`config.mk`:
```
export PLATFORM = asap7
export DESIGN_NAME = rob_multi
export DESIGN_NICKNAME = d
export VERILOG_FILES = /design/src/rtl/rob_multi.sv
export SDC_FILE = /design/constraint.sdc
export NUM_CORES = 1
export LEC_CHECK = 0
export ABC_CLOCK_PERIOD_IN_PS = 1024
export BUFFER_PORTS_ARGS = -buffer_cell BUFx4_ASAP7_75t_R
export CORE_MARGIN = 0.75
export CORE_UTILIZATION = 40
export CORNER = BC
export CTS_CLUSTER_DIAMETER = 8
export DETAILED_ROUTE_END_ITERATION = 10
export PLACE_DENSITY_LB_ADDON = 0.1
export SYNTH_ARGS = -nofsm -noshare
export SYNTH_HDL_FRONTEND = slang
export SYNTH_SLANG_ARGS = --single-unit
```
`constraint.sdc`:
```
# times in ps, capacitances in fF
create_clock -name clk -period 1024 [get_ports clk]
set_clock_uncertainty 5 [all_clocks]
set_input_delay 102.4 -clock clk [delete_from_list [all_inputs] [get_ports clk]]
set_output_delay 102.4 -clock clk [all_outputs]
set_load 1 [all_outputs]
```
`src/rtl/rob_multi.sv`:
```
// Reorder buffer: compacted multi-lane allocation, multi-port completion,
// in-order multi-lane commit and partial squash behind a surviving branch tag.
module rob_multi #(
  parameter int DEPTH     = 16,
  parameter int ALLOC_W   = 2,
  parameter int COMMIT_W  = 2,
  parameter int CPL_PORTS = 2,
  parameter int PREG_BITS = 6,
  parameter int TAG_BITS  = $clog2(DEPTH)
) (
  input  logic                          clk,
  input  logic                          rst,
  input  logic [ALLOC_W-1:0]            alloc_valid,
  input  logic [ALLOC_W*5-1:0]          alloc_ard,
  input  logic [ALLOC_W*PREG_BITS-1:0]  alloc_prd,
  input  logic [ALLOC_W*PREG_BITS-1:0]  alloc_prd_old,
  input  logic [ALLOC_W-1:0]            alloc_reg_write,
  output logic                          alloc_ready,
  output logic [ALLOC_W*TAG_BITS-1:0]   alloc_tag,
  input  logic [CPL_PORTS-1:0]          cpl_valid,
  input  logic [CPL_PORTS*TAG_BITS-1:0] cpl_tag,
  input  logic                          flush_en,
  input  logic [TAG_BITS-1:0]           flush_tag,
  input  logic                          commit_stall,
  output logic [COMMIT_W-1:0]           commit_valid,
  output logic [COMMIT_W*5-1:0]         commit_ard,
  output logic [COMMIT_W*PREG_BITS-1:0] commit_prd,
  output logic [COMMIT_W*PREG_BITS-1:0] commit_prd_old,
  output logic [COMMIT_W-1:0]           commit_reg_write,
  output logic [TAG_BITS-1:0]           head_tag,
  output logic [TAG_BITS:0]             count,
  output logic                          full,
  output logic                          empty
);
  localparam int CNT_W = TAG_BITS + 1;
  localparam logic [CNT_W-1:0] DEPTH_C = CNT_W'(DEPTH);
  localparam logic [CNT_W-1:0] ALLOC_C = CNT_W'(ALLOC_W);

  genvar gi;

  logic [TAG_BITS-1:0]  head_q, head_d, tail_q, tail_d;
  logic [CNT_W-1:0]     count_q, count_d;
  logic [CNT_W-1:0]     n_alloc, n_commit;
  logic [TAG_BITS-1:0]  alloc_off;
  logic [TAG_BITS-1:0]  lane_tag [ALLOC_W];
  logic [TAG_BITS-1:0]  flush_age;
  logic                 flush_live;
  logic                 commit_run;
  logic [COMMIT_W-1:0]  lane_ok;
  logic [DEPTH-1:0]     ent_valid, ent_ready, ent_rw;
  logic [4:0]           ent_ard     [DEPTH];
  logic [PREG_BITS-1:0] ent_prd     [DEPTH];
  logic [PREG_BITS-1:0] ent_prd_old [DEPTH];

  // Liveness is purely age-based: age = (tag - head) mod DEPTH, live iff age < count.
  assign flush_age   = flush_tag - head_q;
  assign flush_live  = flush_en && ({1'b0, flush_age} < count_q);
  assign alloc_ready = ((DEPTH_C - count_q) >= ALLOC_C) && !flush_en;

  always_comb begin
    alloc_off = '0;
    for (int i = 0; i < ALLOC_W; i++) begin
      lane_tag[i] = tail_q + alloc_off;
      alloc_off   = alloc_off + TAG_BITS'(alloc_valid[i]);
    end
    n_alloc = alloc_ready ? CNT_W'(alloc_off) : '0;
  end

  for (gi = 0; gi < ALLOC_W; gi++) begin : g_alloc
    assign alloc_tag[gi*TAG_BITS +: TAG_BITS] = lane_tag[gi];
  end

  // A flushing branch bounds commit: nothing younger than it may retire.
  for (gi = 0; gi < COMMIT_W; gi++) begin : g_commit
    logic [TAG_BITS-1:0] idx;
    assign idx = head_q + TAG_BITS'(gi);
    assign lane_ok[gi] = (CNT_W'(gi) < count_q) && ent_valid[idx] && ent_ready[idx]
                         && (!flush_live || (TAG_BITS'(gi) <= flush_age));
    assign commit_ard[gi*5 +: 5]                    = ent_ard[idx];
    assign commit_prd[gi*PREG_BITS +: PREG_BITS]     = ent_prd[idx];
    assign commit_prd_old[gi*PREG_BITS +: PREG_BITS] = ent_prd_old[idx];
    assign commit_reg_write[gi]                      = ent_rw[idx];
  end

  always_comb begin
    commit_run   = !commit_stall;
    commit_valid = '0;
    n_commit     = '0;
    for (int k = 0; k < COMMIT_W; k++) begin
      commit_run      = commit_run && lane_ok[k];
      commit_valid[k] = commit_run;
      n_commit        = n_commit + CNT_W'(commit_run);
    end
  end

  always_comb begin
    head_d = head_q + n_commit[TAG_BITS-1:0];
    if (flush_live) begin
      tail_d  = flush_tag + TAG_BITS'(1);
      count_d = CNT_W'(flush_age) + CNT_W'(1) - n_commit;
    end else begin
      tail_d  = tail_q + n_alloc[TAG_BITS-1:0];
      count_d = count_q + n_alloc - n_commit;
    end
  end

  always_ff @(posedge clk) begin
    if (rst) begin
      head_q  <= '0;
      tail_q  <= '0;
      count_q <= '0;
    end else begin
      head_q  <= head_d;
      tail_q  <= tail_d;
      count_q <= count_d;
    end
  end

  for (gi = 0; gi < DEPTH; gi++) begin : g_entry
    logic [TAG_BITS-1:0]  age;
    logic                 live, clr, cpl_hit, alloc_hit;
    logic                 valid_q, ready_q, rw_q, wr_rw;
    logic [4:0]           ard_q, wr_ard;
    logic [PREG_BITS-1:0] prd_q, prd_old_q, wr_prd, wr_prd_old;

    assign age  = TAG_BITS'(gi) - head_q;
    assign live = {1'b0, age} < count_q;
    assign clr  = ({1'b0, age} < n_commit) || (flush_live && (age > flush_age));

    always_comb begin
      cpl_hit = 1'b0;
      for (int p = 0; p < CPL_PORTS; p++)
        if (cpl_valid[p] && (cpl_tag[p*TAG_BITS +: TAG_BITS] == TAG_BITS'(gi)))
          cpl_hit = 1'b1;
    end

    always_comb begin
      alloc_hit  = 1'b0;
      wr_ard     = '0;
      wr_prd     = '0;
      wr_prd_old = '0;
      wr_rw      = 1'b0;
      for (int i = 0; i < ALLOC_W; i++) begin
        if (alloc_ready && alloc_valid[i] && (lane_tag[i] == TAG_BITS'(gi))) begin
          alloc_hit  = 1'b1;
          wr_ard     = alloc_ard[i*5 +: 5];
          wr_prd     = alloc_prd[i*PREG_BITS +: PREG_BITS];
          wr_prd_old = alloc_prd_old[i*PREG_BITS +: PREG_BITS];
          wr_rw      = alloc_reg_write[i];
        end
      end
    end

    // Allocation only targets non-live slots, so it never collides with clr.
    always_ff @(posedge clk) begin
      if (rst || clr) begin
        valid_q <= 1'b0;
        ready_q <= 1'b0;
      end else if (alloc_hit) begin
        valid_q <= 1'b1;
        ready_q <= 1'b0;
      end else if (cpl_hit && live) begin
        ready_q <= 1'b1;
      end
    end

    always_ff @(posedge clk) begin
      if (alloc_hit) begin
        ard_q     <= wr_ard;
        prd_q     <= wr_prd;
        prd_old_q <= wr_prd_old;
        rw_q      <= wr_rw;
      end
    end

    assign ent_valid[gi]   = valid_q;
    assign ent_ready[gi]   = ready_q;
    assign ent_rw[gi]      = rw_q;
    assign ent_ard[gi]     = ard_q;
    assign ent_prd[gi]     = prd_q;
    assign ent_prd_old[gi] = prd_old_q;
  end

  assign head_tag = head_q;
  assign count    = count_q;
  assign full     = (count_q == DEPTH_C);
  assign empty    = (count_q == '0);
endmodule

```
==> results of run 1 <==
## metal layers
metal / part of all wire [%] / track usage, % / routed length, um
M2: 37 / 35.4 / 4460
M3: 48 / 30.8 / 5840
M4: 13 / 4.58 / 1550
M5: 2.7 / 3.06 / 332
M6: 0.016 / 0 / 2
M7: 0 / 0 / 0
## cell usage after synthesis (12+ instances only)
cell type / count
AO221x1: 207
OR2x2: 39
AND2x2: 139
AND4x1: 17
OAI21x1: 25
NAND2x1: 145
OA21x2: 91
BUFx2: 276
MAJx2: 36
OA222x2: 12
NOR2x1: 218
XNOR2x2: 29
OA211x2: 197
OR3x1: 67
AND3x1: 53
DFFHQNx1: 333
OA22x2: 12
INVx1: 291
OAI22x1: 18
AOI221x1: 16
AOI21x1: 32
AO21x1: 303
AO32x1: 123
## layout by cell type, fill, tap and decap left out, drive strengths merged, types with 7 or more instances in the layout
| master | n |
|---|---|
| AO21 | 303 |
| NAND2 | 146 |
| OA31 | 7 |
| OR2 | 39 |
| AND2 | 139 |
| AOI221 | 16 |
| AO221 | 207 |
| DFFHQN | 333 |
| AOI211 | 11 |
| CKINVDC | 9 |
| MAJ | 36 |
| XNOR2 | 29 |
| OAI22 | 18 |
| AND3 | 53 |
| NOR2 | 218 |
| BUF | 177 |
| OA222 | 12 |
| OA21 | 91 |
| OA211 | 197 |
| AO32 | 123 |
| OAI21 | 25 |
| OR3 | 68 |
| OR4 | 10 |
| AOI21 | 32 |
| AND4 | 17 |
| INV | 302 |
| OA22 | 12 |
## through the flow
step	setup WS, ps	util (%)	instances	hold slack (ps)	area (sq um)
after global routing	282	42.3	2933	36.1	348
after floorplan	500	-	2752	32.4	330
after detailed placement	382	40.3	2870	34.1	331
after global placement	382	40.2	2866	34.7	330
final	282	42.3	2933	34.8	348
after CTS	323	42.3	2933	34.4	348
## worst max-delay path: stages, from the launching register on
cell      delay, ps
DFFHQNx3         93
BUFx3            63
BUFx3            71
NAND2x1          83
BUFx3            42
OA22x2           28
OA211x2          21
OR3x1            13
INVx1             5
AO221x1          26
BUFx4            22
## power by group
part / total (W) / switching, W / internal, W
Combinational: 0.000991 / 0.000419 / 0.000572
Clock: 0.000628 / 0.000262 / 0.000367
Sequential: 0.00104 / 0.000187 / 0.000853
Total: 0.00266 / 0.000868 / 0.00179
## registers in the layout, indices dropped and copies added, names as in the netlist
signal and count:
g_entry.ready_q 16, g_entry.prd_old_q 96, g_entry.prd_q 96, head_tag 4
g_entry.valid_q 16, g_entry.rw_q 16, count 5, g_entry.ard_q 80
tail_q 4
## how the worst min path moves through the flow
stage                  startpoint                  to  cells after the start
4_1_cts        g_entry[8].valid_q  g_entry[8].valid_q                      1
3_3_place_gp   g_entry[8].valid_q  g_entry[8].valid_q                      1
5_1_grt        g_entry[8].valid_q  g_entry[8].valid_q                      1
6_report       g_entry[8].valid_q  g_entry[8].valid_q                      1
2_1_floorplan  g_entry[0].valid_q  g_entry[0].valid_q                      1
3_5_place_dp   g_entry[8].valid_q  g_entry[8].valid_q                      1
## final cells by class
cell class                 instances  area [sq um]  area share (%)
tap                              266          7.76            2.23
clock buffer                      45          12.7            3.65
multi-input combinational       1846           200            57.3
timing repair buffer             132          13.8            3.96
sequential                       333          97.2            27.9
clock inverter                    18          4.16            1.19
inverter                         293          12.9            3.72
## cell families (layout without fill, tap and decap cells)
family	Yosys count	after routing	synth area share [%]
fa+ha+maj	41	41	1.74
flops	333	333	29.4
simple gates	699	699	18.8
compound gates	1072	1072	38.3
buf+inv	573	488	10.2
xor+xnor	34	34	1.65
==> impl_metrics.json, run 1 <==
{
  "ys_async_sr_fraction_pct": 0,
  "max_freq_ghz": 1.35,
  "synth.avg_cell_area_sq_um": 0.120,
  "p_leak_nw": 225,
  "cts_root_buf": "BUFx8",
  "drive_above_1_share_pct": 29.5,
  "grt_pass1_wl_um": 16600,
  "ios": 114,
  "crit_end": "commit_prd_old[8]",
  "cts_tree": "built",
  "power_w": 0.00266,
  "dp_hpwl_um": 7200,
  "grt_usage_pct": 15.2,
  "synth_seq_area_share_pct": 29.4,
  "rrSetupSlack_ps": 353,
  "drt_iter0_markers": 1202,
  "route.detailed.drc": 0,
  "peakVddDrop_uv": 2150,
  "drv_cap": 0,
  "nNetsFinal": 2702,
  "ctsHoldBuffers": 0,
  "routed_wl_um": 12200,
  "htree_levels": 2,
  "diodes": 0,
  "grt_pass1_vias": 24100,
  "fin_tns_setup_ps": 0,
  "tightest_slew_ps": 311,
  "grt_setup_unrepaired": "no",
  "r2r_cells": 15,
  "crit_path_end_kind": "primary output",
  "arrival_ps": 634,
  "worstReg2RegStart": "head_tag[0]",
  "cts_buffer_depth": 3,
  "path_max_fanout": 94,
  "routedWlPerCell_um": 4.16,
  "finalCritPeriodShare_pct": 72.4,
  "crit_type": "reg2out",
  "n_fill_cell": 4049,
  "clk_latency_ps": 72,
  "yosysTopAreaCell": "DFFHQNx1",
  "antenna_left": 0,
  "postCtsSetupBuffers": 0,
  "place.gp.congestion": 0.595,
  "finalSetupViolCount": 0,
  "r2r-end": "count[3]",
  "syn_nets": 2813,
  "die_width_um": 30.2,
  "ys_types": 44,
  "initial_core_util_pct": 40.2,
  "startpoint": "head_tag[0]",
  "portBuffers": 113,
  "syn_area_sq_um": 330,
  "hold_violations": 0,
  "cts_buffers": 35,
  "fin_crit_ps": 742,
  "synth.top_cells.by_area": "DFFHQNx1 (29%), AO221x1 (9.1%), AO21x1 (8.0%)",
  "hold_path.class": "reg2reg",
  "ctsResizeCount": 0,
  "clkTransAtPathRegs_ps": 11,
  "cp.required_ps": 917,
  "ys_seq_elements": 333,
  "postSynthCellCount": 2752,
  "synth_top_area_share_pct": 29.4,
  "synth_ff_type": "DFFHQNx1",
  "dr.pass1.iters": 6,
  "yosys_warnings": 1,
  "viasPerCell": 9.85,
  "via_count": 28900,
  "grt-ovfl-total": 0,
  "tritoncts_num_sinks": 333,
  "power_density_mw_per_mm2": 7640,
  "slew_headroom_pct": 2.84,
  "area_growth_pct": 5.38,
  "startpoint_type": "flop",
  "rows": 106,
  "core_area_sq_um": 822,
  "die_h_um": 30.2,
  "grt_max_degree": 131,
  "dieArea_sq_um": 914,
  "slew_violations": 0,
  "status": "completed"
}
Note: power is estimated with default switching activity, not from simulation.
==> inputs of run 2 (changes only) <==
- ABC_CLOCK_PERIOD_IN_PS: 1024 -> 610
- clock period: 1024 -> 610 ps (I/O delays scaled with it)
==> impl_metrics.json, run 2 (synthesis results as in run 1) <==
{
  "status": "completed",
  "slew_headroom_pct": 1.29,
  "dieArea_sq_um": 914,
  "diodes": 0,
  "rrSetupSlack_ps": 64,
  "crit_cells": 11,
  "fin_tns_setup_ps": 0,
  "min_to": "g_entry[7].prd_old_q[2]",
  "area_growth_pct": 6.53,
  "rows": 106,
  "hold_path.class": "in2reg",
  "startpoint": "head_tag[1]",
  "placed_cell_area_sq_um": 334,
  "min_path_cells": 2,
  "drt_iter0_markers": 1119,
  "htree_levels": 2,
  "drive_above_1_share_pct": 30.6,
  "routed_wl_um": 12300,
  "layout_commonest_cell": "DFFHQNx1",
  "finalCritPeriodShare_pct": 99.0,
  "multi_input_area_sq_um": 200,
  "via_count": 28900,
  "cts_tree": "built",
  "place.gp.congestion": 0.599,
  "cts_buffers": 37,
  "core_area_sq_um": 822,
  "cts_buffer_depth": 3,
  "routedWlPerCell_um": 4.14,
  "layout_common_cells": "DFFHQNx1 (329), AO21x1 (303), INVx1 (289), NOR2x1 (218), AO221x1 (207)",
  "grt_setup_unrepaired": "no",
  "grt_pass1_wl_um": 16800,
  "path_buf_inv": 5,
  "max_freq_ghz": 1.66,
  "cp_top_family": "buffers and inverters",
  "grt_pass1_vias": 24300,
  "worst_path_largest_cell_delay_ps": 70,
  "cts_root_buf": "BUFx8",
  "cp_slowest_cell": "DFFHQNx3",
  "min_from": "alloc_prd_old[2]",
  "clk_latency_ps": 72,
  "nNetsFinal": 2740,
  "n_fill_cell": 4059,
  "arrival_ps": 538,
  "path_max_fanout": 113,
  "antenna_left": 0,
  "die_width_um": 30.2,
  "power_density_mw_per_mm2": 12700,
  "viasPerCell": 9.71,
  "crit_path_end_kind": "primary output",
  "crit_type": "reg2out",
  "grt-ovfl-total": 0,
  "seqCellArea_sq_um": 97.2,
  "dr.pass1.iters": 5,
  "ios": 114,
  "design_area_sq_um": 352,
  "finalSetupViolCount": 0,
  "startpoint_type": "flop",
  "largestRegisters": "g_entry.prd_old_q x96, g_entry.prd_q x96, g_entry.ard_q x80",
  "grt_max_degree": 155,
  "hold_violations": 0,
  "p_leak_nw": 231,
  "clkTransAtPathRegs_ps": 11,
  "fin_crit_ps": 604,
  "peakVddDrop_uv": 4040,
  "die_h_um": 30.2,
  "portBuffers": 113,
  "cp.required_ps": 544,
  "drv_cap": 0,
  "grt_usage_pct": 15.5,
  "r2r-end": "count[3]",
  "worstReg2RegStart": "head_tag[1]",
  "r2r_cells": 16,
  "tightest_slew_ps": 316,
  "crit_chain": "BUFx3 -> BUFx3 -> BUFx6f -> AND2x2 -> AO21x1 -> OA22x2 -> OA211x2 -> OR3x1 -> INVx1 -> OR3x1 -> BUFx4",
  "tritoncts_num_sinks": 333,
  "slew_violations": 0,
  "route.detailed.drc": 0,
  "dp_hpwl_um": 7350,
  "initial_core_util_pct": 40.2
}
run 2: layer usage:
metal	up-vias	track usage (%)	routed length, um
M7	-	0	0
M3	2609	31.7	5920
M4	311	5.28	1720
M1	9866	-	-
M5	2	3.24	401
M6	0	0	1
M2	16100	34.6	4280
run 2: power by group:
group	leakage [nW]	total, W	internal [W]	switching, W
Combinational	167	0.00167	0.000960	0.000708
Clock	15.0	0.00107	0.000632	0.000438
Sequential	49.5	0.00173	0.00143	0.000301
Total	231	0.00447	0.00302	0.00145
run 2: final cells by class:
type                    instances  area share [%]
multi-input cells            1846            56.7
flip-flops and latches        333            27.6
repair buffers                168            4.98
clock buffers                  48            3.76
inverters                     293            3.68
well taps                     266            2.20
clock inverters                19            1.03
run 2: timing repair:
| item | CTS | global route |
|---|---|---|
| hold buffers | 1 | 0 |
| hold endpoints to repair | 1 | 0 |
| resized for setup | 0 | 1 |
| setup buffers | 0 | 0 |
| endpoints found under the setup margin | 0 | 7 |
run 2: worst register-to-register path, delay by kind of cell (launching register included):
family	cells	stage delay, ps
simple gates	5	161
fa+ha+maj	3	107
compound gates	4	79
flops	1	70
buf+inv	2	64
xor+xnor	2	55
run 2: metrics by stage:
step | instances | util, % | total power, W | hold WS, ps | worst slack [ps]
3_5_place_dp | 2903 | 40.6 | 0.00340 | 34.2 | 73.9
2_1_floorplan | 2752 | - | 0.00310 | 32.4 | 128
6_report | 2973 | 42.8 | 0.00447 | 14.0 | 6.40
5_1_grt | 2973 | 42.8 | 0.00459 | 10.1 | 6.98
3_3_place_gp | 2900 | 40.6 | 0.00339 | 34.6 | 77.7
4_1_cts | 2971 | 42.7 | 0.00446 | 6.49 | 42.7
run 2: worst max path at each step:
stage	slack (ps)	end
final	6	commit_ard[9]
after CTS	43	commit_reg_write[1]
after floorplan	128	count[3]
after global placement	78	count[3]
after global routing	7	commit_ard[9]
after detailed placement	74	count[3]
